[src/rtl/diferential_cfg_loader.sv]
// -----------------------------------------------------------------------------
// diferential_cfg_loader
// Serial configuration loader for the muxpga fabric. A framed bit stream is
// shifted MSB-first into a shadow register. It is then committed to o_cfg_out
// in one step, so the fabric never sees a partially loaded configuration.
//
// Optional feature macro: DIFERENTIAL_CFG_PARITY_EN
//   When defined, each frame carries one trailing even-parity bit. A frame that
//   fails the parity check sets o_cfg_error and is not committed.
//   When undefined, frames are exactly N bits and o_cfg_error is tied to 0.
//
// Ports:
//   i_clk         fabric clock, rising edge
//   i_rst_n       asynchronous active-low reset
//   i_cfg_start   one-cycle pulse; starts a frame and aborts any frame in flight
//   i_cfg_valid   qualifies i_cfg_data in the current cycle
//   i_cfg_data    serial configuration bit
//   o_cfg_out     committed configuration, N = ROWS*COLS*CFG_BITS bits;
//                 cell (r,c) = o_cfg_out[(r*COLS+c)*CFG_BITS +: CFG_BITS]
//   o_cfg_loaded  high once at least one frame has committed since reset
//   o_cfg_busy    high while a frame is in progress
//   o_cfg_error   last frame failed its parity check; sticky until next start
// -----------------------------------------------------------------------------
module diferential_cfg_loader #(
  parameter int unsigned ROWS     = 3,
  parameter int unsigned COLS     = 3,
  parameter int unsigned CFG_BITS = 4
) (
  input  logic                          i_clk,
  input  logic                          i_rst_n,
  input  logic                          i_cfg_start,
  input  logic                          i_cfg_valid,
  input  logic                          i_cfg_data,
  output logic [ROWS*COLS*CFG_BITS-1:0] o_cfg_out,
  output logic                          o_cfg_loaded,
  output logic                          o_cfg_busy,
  output logic                          o_cfg_error
);

  localparam int unsigned N  = ROWS * COLS * CFG_BITS;
  localparam int unsigned CW = $clog2(N + 1);

  localparam logic [1:0] ST_IDLE   = 2'd0;
  localparam logic [1:0] ST_SHIFT  = 2'd1;
  localparam logic [1:0] ST_COMMIT = 2'd2;
`ifdef DIFERENTIAL_CFG_PARITY_EN
  localparam logic [1:0] ST_PARITY = 2'd3;
`endif

  logic [1:0]    r_state,  w_state_d;
  logic [N-1:0]  r_shadow, w_shadow_d;
  logic [N-1:0]  r_out,    w_out_d;
  logic [CW-1:0] r_cnt,    w_cnt_d;
  logic          r_loaded, w_loaded_d;
  logic          w_last_bit;

`ifdef DIFERENTIAL_CFG_PARITY_EN
  logic          r_error,  w_error_d;
`endif

  // The bit accepted while the counter is N-1 completes the payload.
  assign w_last_bit = (r_cnt == CW'(N - 1));

  always_comb begin
    w_state_d  = r_state;
    w_shadow_d = r_shadow;
    w_out_d    = r_out;
    w_cnt_d    = r_cnt;
    w_loaded_d = r_loaded;
`ifdef DIFERENTIAL_CFG_PARITY_EN
    w_error_d  = r_error;
`endif

    if (i_cfg_start) begin
      // Start wins in every state; the data bit in this cycle is dropped.
      w_state_d  = ST_SHIFT;
      w_shadow_d = '0;
      w_cnt_d    = '0;
`ifdef DIFERENTIAL_CFG_PARITY_EN
      w_error_d  = 1'b0;
`endif
    end else begin
      case (r_state)
        ST_SHIFT: begin
          if (i_cfg_valid) begin
            w_shadow_d = {r_shadow[N-2:0], i_cfg_data};
            w_cnt_d    = r_cnt + CW'(1);
            if (w_last_bit) begin
`ifdef DIFERENTIAL_CFG_PARITY_EN
              w_state_d = ST_PARITY;
`else
              w_state_d = ST_COMMIT;
`endif
            end
          end
        end
`ifdef DIFERENTIAL_CFG_PARITY_EN
        ST_PARITY: begin
          if (i_cfg_valid) begin
            // Even parity over payload plus parity bit.
            if ((^r_shadow) ^ i_cfg_data) begin
              w_error_d = 1'b1;
              w_state_d = ST_IDLE;
            end else begin
              w_state_d = ST_COMMIT;
            end
          end
        end
`endif
        ST_COMMIT: begin
          w_out_d    = r_shadow;
          w_loaded_d = 1'b1;
          w_state_d  = ST_IDLE;
        end
        default: begin
          // Idle ignores cfg_valid entirely.
          w_state_d = ST_IDLE;
        end
      endcase
    end
  end

  always_ff @(posedge i_clk or negedge i_rst_n) begin
    if (!i_rst_n) begin
      r_state  <= ST_IDLE;
      r_shadow <= '0;
      r_out    <= '0;
      r_cnt    <= '0;
      r_loaded <= 1'b0;
`ifdef DIFERENTIAL_CFG_PARITY_EN
      r_error  <= 1'b0;
`endif
    end else begin
      r_state  <= w_state_d;
      r_shadow <= w_shadow_d;
      r_out    <= w_out_d;
      r_cnt    <= w_cnt_d;
      r_loaded <= w_loaded_d;
`ifdef DIFERENTIAL_CFG_PARITY_EN
      r_error  <= w_error_d;
`endif
    end
  end

  assign o_cfg_out    = r_out;
  assign o_cfg_loaded = r_loaded;
  assign o_cfg_busy   = (r_state != ST_IDLE);
`ifdef DIFERENTIAL_CFG_PARITY_EN
  assign o_cfg_error  = r_error;
`else
  assign o_cfg_error  = 1'b0;
`endif

endmodule

[config.mk]
export PLATFORM = ihp-sg13g2
export DESIGN_NAME = diferential_cfg_loader
export DESIGN_NICKNAME = d
export VERILOG_FILES = /design/src/rtl/diferential_cfg_loader.sv
export SDC_FILE = /design/constraint.sdc
export NUM_CORES = 1
export LEC_CHECK = 0
export ABC_AREA = 1
export ABC_CLOCK_PERIOD_IN_PS = 2000
export CAP_MARGIN = 20
export CORE_MARGIN = 20
export CORE_UTILIZATION = 44
export CTS_BUF_LIST = sg13g2_buf_2
export DETAILED_ROUTE_END_ITERATION = 12
export DONT_BUFFER_PORTS = 1
export MAX_ROUTING_LAYER = Metal4
export PLACE_DENSITY = 0.69
export SETUP_SLACK_MARGIN = 0.05
export SLEW_MARGIN = 20
export SYNTH_ARGS = -nofsm -noshare
export SYNTH_HDL_FRONTEND = slang
export SYNTH_SLANG_ARGS = --single-unit
[constraint.sdc]
create_clock -name i_clk -period 2 [get_ports i_clk]
set_clock_uncertainty 0.05 [all_clocks]
set_input_delay 0.3 -clock i_clk [delete_from_list [all_inputs] [get_ports i_clk]]
set_output_delay 0.3 -clock i_clk [all_outputs]
set_load 0.005 [all_outputs]
# Word level (Yosys, flattened, before mapping)
# Cells that the tools add are included.
# totals
register_bits	81
latch_bits	0
ram_bits	0
rom_bits	0
in_bits	5
output_inout_bits	39
wordCells	28
n_memories	0
# classes
addsub	1
mul	0
div_mod_pow	0
n_lt_le_gt_ge	0
n_eq_ne	5
shifts	0
muxes	10
bitwise_logic	1
reduce_logical	6
# op_table
cell	n
two-way mux 36 bit	3
two-way mux 6 bit	3
two-way mux 2 bit	4
adder 6 x 1 -> 6 bit (second input constant)	1
equality test 6 bit (second input constant)	1
!= test 3 bit (second input constant)	2
AND reduction 2 bit	3
nonzero test 2 bit	3
equality test 2 x 1 -> 1 bit (second input constant)	1
equality test 2 bit (second input constant)	1
inverter 1 bit	1

# Longest topological paths before layout
# Gate-level depths: netlist (run 1).
# depth
depth_word	5
mapped_depth	7
ltp_nobuf	7

# Worst setup path after synthesis (run 1)
# OpenSTA, ideal clock, no wires.
# synth_path
path_type	input port to flip-flop
start	input i_cfg_start
end	register r_out[13] (netlist: o_cfg_out[13])
setup_time_ns	0.122
t_arrival_ns	0.756
required_time_ns	1.828
path_slack_ns	1.072
stages	5
path_buffers	2
cell_sequence	inv_1 nand3_1 buf_2 buf_4 mux2_1
# synth_between
elab_chain_len	2
# synth_rtl
item	line_no	rtl
start: declaration	31	input logic i_cfg_start,
inverter 1 bit (no source line)	--	
AND reduction 2 bit (no source line)	--	
end signal: assignment	136	r_out <= w_out_d;
end: declaration	52	logic [N-1:0] r_out, w_out_d;
# Every way passes these cells.
# A chain may end at the register's enable or synchronous reset.

# Worst setup path after layout (run 1)
# layout_path
start	register r_state[1]
end	register r_shadow[0]
# layout_between
elab_chain_len	3
# layout_rtl
item	line_no	rtl
start: declaration	50	logic [1:0] r_state, w_state_d;
start signal: assignment	134	r_state <= w_state_d;
equality test 2 x 1 -> 1 bit	83	case (r_state)
nonzero test 2 bit (no source line)	--	
AND reduction 2 bit (no source line)	--	
end signal: assignment	135	r_shadow <= w_shadow_d;
end: declaration	51	logic [N-1:0] r_shadow, w_shadow_d;
# Every way passes these cells.

==> metrics.md, run 1 <==
| Metric | Value |
|---|---|
| RSZ-0062 raised after global routing | false |
| Primary FF master, synth | dfrbpq_1 |
| Worst-margin pin slew | roughly 0.28 ns |
| Syn nets | 326 |
| Synth area leaders | dfrbpq_1 66%, o21ai_1 11%, nand2_1 8.4% |
| Tap cells | 0 |
| Share of total power in combinational logic | 1.8% |
| Pleak | between 400 and 500 nW |
| CP bufs+invs | 4 |
| R2R Setup Slk | between 0.7 and 0.8 ns |
| Hold Crit Class | in -> async |
| First-pass GRT wire length | 14.74 mm |
| Warnings, synthesis | 1 |
| Post-synthesis register bit count | slightly above 80 |
| # resized after CTS | 0 |
| Total die area | 24540 µm² |
| Pin count of the biggest net entering global routing | between 80 and 90 |
| Slowest cell on crit path | dfrbpq_1 |
| Synth cell types | 20 |
| Yosys top cell area share | between 60 and 70% |
| Int Power | approximately 0.0024 W |
| Worst Setup Start Kind | flip-flop |
| Max cap viols | 0 |
| Syn Inst Count | around 320 |
| I/O pins | 44 |
| Largest family of logic cells by synthesized area | simple AND/OR/NAND/NOR gates |
| Syn_area_per_cell | 18.65 µm² |
| DR vias | approximately 2100 |
| CTS H-Tree Depth | 4 |
| Crit Path Max Fanout | 8 |
| CP top delay family | buffers and inverters |
| Worst Path Required | around 2.2 ns |
| Pins over their fanout limit | 1 |
| I/O Buffers | 0 |
| DR DRC count | 0 |
| Vias in the first global route | roughly 2300 |
| Final worst path period share | 64.58% |
| Net Switching | 0.0004033 W |
| Worst setup EP type | flip-flop |
| # diodes | 0 |
| Final Util | between 40% and 50% |
| Worst stage delay on the critical path | 0.22 ns |
| Hold-fix buffers, CTS | 2 |
| Initial antenna violation count | 0 |
| Clock transition at path regs | 0.08 ns |
| Clk buf depth | 2 |
| Most frequent cell after synthesis | dfrbpq_1 |
| Worst slew margin | roughly 90% |
| Post-synth top cells | 81 x dfrbpq_1, 71 x o21ai_1, 69 x nand2_1, 41 x inv_1, 11 x nand2_2 |
| Total power | around 0.0028 W |
| Worst reg2reg path startpoint | r_state[1]$_DFFE_PN0P_ |
| Routed wire length | around 9 mm |
| Power Dens Cells | ~450 nW/µm² |
| Final #Nets | ~350 |
| Inserted Clock Buffers | 17 |
| Compound-Gate Fraction of Synth Area | 11.06% |
| Final hold vios | 0 |
| Mapped Area | roughly 6000 µm² |
| Global Route Usage Sum | 7.565% |
| Status | finished with violations |
| Clock share of power | around a fifth |
| Sw frac | between 10 and 15% |
| FMAX | between 700 and 800 MHz |
| Flop pwr share | around four fifths |
| Total grt overflow | 0 |
| Final HPWL DP | around 6.3 mm |
| Synth area leader | dfrbpq_1 |
| Core ar. | 13170 µm² |
| Maximum vdd drop | 3419 µV |
| Crit Path Category | reg -> reg |
| Setup bufs post-CTS | 0 |
| Clock latency on the worst-skew pair | roughly 0.34 ns |
| Root buffer cell | buf_2 |
| 1st-pass router iterations | 5 |
| Post-synthesis simple-gate area fraction | between 10 and 15% |
| Seq/Total Area, Yosys | 66.27% |
| Slew Limit Fails | 0 |
| Setup violations, final | 0 |
| Die X | between 150 and 200 µm |
| Share of cells above drive strength 1 | between 10% and 20% |
| TritonCTS clock tree | built |
| Die height | between 150 and 200 µm |
| Minimum clock period | between 1 and 1.5 ns |
| RR Endpoint | r_shadow[0]$_DFFE_PN0P_ |
| Area added between synthesis and finish | 3.606% |
| Xor/xnor share of the synthesized area | 0% |
| Mux cell area share after synthesis | less than 1% |
| Hold WS | between 0.01 and 0.015 ns |
| Crit path arrival time | 1.46 ns |
| Initial DRC Count | between 90 and 100 |
| Failing checks | max-fanout violations |
| Antenna Nets Post-Route | 0 |
| Avg WL per Cell | about 25 µm |
| Worst reg2reg path depth | 8 |
| Sum of negative setup slack | 0 ns |
| Critical Path, Cell by Cell | inv_2 -> nand2_1 -> nor2b_1 -> nor2_2 -> inv_2 -> buf_1 -> buf_1 -> o21ai_1 |
| Vias per Instance | 5.912 |
| Initial Util | a little under half |
| Std cell rows | 30 |
| RePlAce Congestion | 0.6057 |
| Clock tree sinks | 81 |
## cells in the final DEF, fill, tap and decap left out, types with 3 or more instances in the layout
cell and count:
nand2_1 69, dfrbpq_1 81, dlygate4sd3_1 3, buf_1 18
nor2b_1 3, o21ai_1 71, nor2_1 8, nand2_2 11
buf_2 20, nor2_2 3, nand3_1 5, nor3_1 5
inv_1 56
## worst register-to-register path: cells and delay by family, from the launching register on
kind | cells | stage delay (ns)
AOI/OAI and AO/OA | 1 | 0.09
buffers and inverters | 4 | 0.50
DFF | 1 | 0.22
and+or+nand+nor | 3 | 0.30
## cell families (layout without fill, tap and decap cells)
kind of cell	Yosys count	count (layout)
compound gates	73	73
mux	2	2
simple gates	105	105
buf+inv	59	100
flops	81	81
other cells	1	1
## per-stage QoR
| stage | cell area [µm²] | instances | worst slack, ns |
|---|---|---|---|
| floorplan | 5988 | 321 | 1.072 |
| global route | 6203 | 362 | 0.5721 |
| CTS | 6187 | 361 | 0.7078 |
| finish | 6203 | 362 | 0.7084 |
| detailed placement | 5919 | 327 | 0.7375 |
| global placement | 5919 | 327 | 0.7319 |
## power by group through the flow
stage	combinational [W]	sequential, W	clock [W]
floorplan	0.0000456	0.00224	0
global placement	0.0000439	0.00224	0
detailed placement	0.0000446	0.00224	0
CTS	0.0000481	0.00220	0.000565
global route	0.0000581	0.00219	0.000628
finish	0.0000492	0.00220	0.000550
## how the worst max path moves through the flow
stage,cells after the start,start,endpoint
finish,8,r_state[1]$_DFFE_PN0P_,r_shadow[0]$_DFFE_PN0P_
global route,7,r_state[1]$_DFFE_PN0P_,r_shadow[6]$_DFFE_PN0P_
CTS,8,r_state[0]$_DFFE_PN0P_,r_shadow[0]$_DFFE_PN0P_
detailed placement,6,i_cfg_valid,r_shadow[6]$_DFFE_PN0P_
global placement,6,i_cfg_valid,r_shadow[22]$_DFFE_PN0P_
floorplan,5,i_cfg_start,o_cfg_out[13]$_DFFE_PN0P_
## flip-flops by register name, indices dropped and copies added, names as in the netlist
register      count
o_cfg_loaded      1
r_state           2
o_cfg_out        36
r_shadow         36
r_cnt             6
## final cells by class
cell class,instances,area (µm²)
clock buffers,17,154.2
clock inverters,15,81.65
fillers,750,6969
inverters,44,248.6
multi-input cells,180,1537
flip-flops and latches,81,3968
tie cells,1,7.258
repair buffers,24,206.8
## layer usage
metal,share of wire [%],GRT usage (%),routed length (µm)
Metal5,0,-,0
Metal4,1.0,0,93
Metal3,43,8.529,3890
Metal2,56,13.87,5059
Note: power is estimated with default switching activity, not from simulation.
==> run 2, diff against run 1 <==
ABC_CLOCK_PERIOD_IN_PS = 1100   (was 2000)
PLACE_DENSITY = 0.71   (was 0.69)
clock period = 1.1 ns   (was 2 ns; I/O delays follow)
==> run 2 against run 1 <==
The flow finishes with violations (negative hold slack, max-fanout violations). Cell area rose by 1.5%. First-iteration DRC count is 43% lower. Wire length is 0.33% lower. Largest cell class unchanged.
==> metrics.md, run 2 (same netlist as run 1, synthesis figures left out) <==
| Metric | Value |
|---|---|
| Setup violations, final | 0 (unchanged) |
| Routed wire length | 9.013 mm (-0.33%) |
| Worst-margin pin slew | 0.1782 ns (-0.09724 ns) |
| Clock transition at path regs | 0.07 ns (about the same) |
| Area of the multi-input gates | 1548 µm² (+0.71%) |
| Most frequent cells in the layout | 80 x dfrbpq_1, 71 x o21ai_1, 67 x nand2_1 |
| Minimum clock period | 1.010 ns (-0.2814 ns) |
| Vias in the first global route | 2262 (-0.26%) |
| Maximum vdd drop | 8775 µV (+160%) |
| Share of cells above drive strength 1 | 13.82% (+3.6 points) |
| Storage element area | 3970 µm² (about the same) |
| Power Dens Cells | 809.8 nW/µm² (+79%) |
| Final worst path period share | 91.84% (+27 points) |
| DR vias | 2145 (+0.23%) |
| Hold path cells | 1 |
| Tap cells | 0 (unchanged) |
| Crit path arrival time | 1.18 ns (-0.28 ns) |
| Antenna Nets Post-Route | 0 (unchanged) |
| Die height | 156.7 µm (unchanged) |
| Worst reg2reg path depth | 7 (-1) |
| Clock tree sinks | 81 (unchanged) |
| Critical Path, Cell by Cell | buf_1 -> nand2_1 -> nor2b_2 -> nor2_2 -> inv_2 -> buf_1 -> o21ai_1 |
| Pleak | 454.8 nW (-1.4%) |
| Die X | 156.7 µm (unchanged) |
| Non-filler cells in the finished layout | 369 (+1.9%) |
| Crit Path Max Fanout | 6 (-2) |
| Worst slew margin | 92.89% (+3.9 points) |
| Root buffer cell | buf_2 |
| I/O Buffers | 0 (unchanged) |
| Core ar. | 13170 µm² (unchanged) |
| Clk buf depth | 2 (unchanged) |
| WHS Endpoint | r_cnt[3]$_DFFE_PN0P_ |
| Global Route Usage Sum | 7.244% (-0.32 points) |
| Std cell rows | 30 (unchanged) |
| TritonCTS clock tree | built |
| RSZ-0062 raised after global routing | true |
| CTS H-Tree Depth | 4 (unchanged) |
| Vias per Instance | 5.813 (-1.7%) |
| Worst setup EP type | flip-flop |
| Final instance area | 6296 µm² (+1.5%) |
| 1st-pass router iterations | 4 (-1) |
| DR DRC count | 0 (unchanged) |
| RR Endpoint | r_shadow[30]$_DFFE_PN0P_ |
| Failing checks | negative hold slack, max-fanout violations |
| Worst reg2reg path startpoint | r_state[0]$_DFFE_PN0P_ |
| Clock latency on the worst-skew pair | 0.33 ns (about the same) |
| Total grt overflow | 0 (unchanged) |
| Max cap viols | 0 (unchanged) |
| Final #Nets | 361 (+2.0%) |
| Hold path start | i_cfg_start |
| # diodes | 0 (unchanged) |
| Avg WL per Cell | 24.43 µm (-2.2%) |
| Total die area | 24540 µm² (unchanged) |
| Final hold vios | 87 (+87) |
| Worst Path Required | 1.27 ns (-0.90 ns) |
| Slew Limit Fails | 0 (unchanged) |
| I/O pins | 44 (unchanged) |
| FMAX | 989.9 MHz (+28%) |
| Area added between synthesis and finish | 5.152% |
| Final HPWL DP | 6.159 mm (-1.6%) |
| Beginning of the critical path | r_state[0]$_DFFE_PN0P_ |
| Placed cells | 329 (+0.61%) |
| Filler instances | 757 (+0.93%) |
| Worst Setup Start Kind | flip-flop |
| Crit Path Category | reg -> reg |
| Hold Crit Class | in -> reg |
| Slowest cell on crit path | dfrbpq_2 |
| First-pass GRT wire length | 14.08 mm (-4.4%) |
| Most common cell after layout, fill and taps aside | dfrbpq_1 |
| Pins over their fanout limit | 1 (unchanged) |
| Inserted Clock Buffers | 17 (unchanged) |
| Crit-path most repeated cell | buf_1 |
| Initial antenna violation count | 0 (unchanged) |
| RePlAce Congestion | 0.6063 (about the same) |
| Hold WS | -0.1650 ns (-0.1794 ns) |
| Initial DRC Count | 56 (-43%) |
| Status | finished with violations |
| Sum of negative setup slack | 0 ns (unchanged) |
| Pin count of the biggest net entering global routing | 82 (unchanged) |
| R2R Setup Slk | 0.09 ns (-0.62 ns) |
| Worst stage delay on the critical path | 0.21 ns (about the same) |
| Placed cell areas | 5935 µm² (+0.28%) |
| Initial Util | 45.45% (unchanged) |
## run 2: cell types whose count changed in the layout (fill, tap and decap cells not counted), sizes merged
cell  previous run  this run
buf             38        45
## run 2: repair_timing
| item | in CTS | in global routing |
|---|---|---|
| endpoints found under the hold margin | 94 | 92 |
| pin swaps | 0 | 3 |
| endpoints found under the setup margin | 13 | 36 |
| hold buffers | 2 | 1 |
| setup buffers | 0 | 5 |
| gates resized for setup | 4 | 11 |
## run 2: metrics by stage
| stage | hold WS, ns | utilization, % | setup WS (ns) | total power, W |
|---|---|---|---|---|
| floorplan | 0.1737 | - | 0.1926 | 0.004159 |
| finish | -0.1650 | 47.80 | 0.08981 | 0.005098 |
| global placement | 0.1791 | 45.06 | 0.07011 | 0.004158 |
| CTS | -0.1814 | 47.18 | 0.04896 | 0.005122 |
| global route | -0.2385 | 47.80 | 0.02960 | 0.005254 |
| detailed placement | 0.1825 | 45.06 | 0.03106 | 0.004160 |
## run 2: area by class of cell
cell class,count,area share [%]
flip-flops and latches,81,63.05
multi-input cells,180,24.58
repair buffers,31,4.553
inverters,44,3.948
clock buffers,17,2.450
clock inverters,15,1.297
tie cells,1,0.1153
## run 2: per-layer routing
metal   wire length, µm  share of wire (%)  global-route usage, %  vias to the layer above
Metal1                -                  -                      -                     1158
Metal2             4846                 54                  12.30                      976
Metal3             4124                 46                  8.920                       11
Metal4               42               0.47                      0                        0
Metal5                0                  0                      -                        -
## run 2: worst max-delay path: cells and delay by family (launching register included)
kind | cells | cell delay [ns]
buffers and inverters | 3 | 0.27
AND/OR/NAND/NOR | 3 | 0.27
flip-flops | 1 | 0.21
AO/OA/AOI/OAI | 1 | 0.10
## run 2: worst max-delay path by stage
stage	cells past startpoint	end	slack (ns)
2_1_floorplan	7	r_shadow[18]$_DFFE_PN0P_	0.19
3_3_place_gp	7	r_shadow[7]$_DFFE_PN0P_	0.07
3_5_place_dp	7	r_shadow[7]$_DFFE_PN0P_	0.03
4_1_cts	7	r_shadow[30]$_DFFE_PN0P_	0.05
5_1_grt	7	r_shadow[30]$_DFFE_PN0P_	0.03
6_report	7	r_shadow[30]$_DFFE_PN0P_	0.09
## run 2: report_power, final
group / internal, W / switching [W]
Sequential: 0.00398 / 0.0000146
Clock: 0.000342 / 0.000658
Combinational: 0.0000373 / 0.0000621
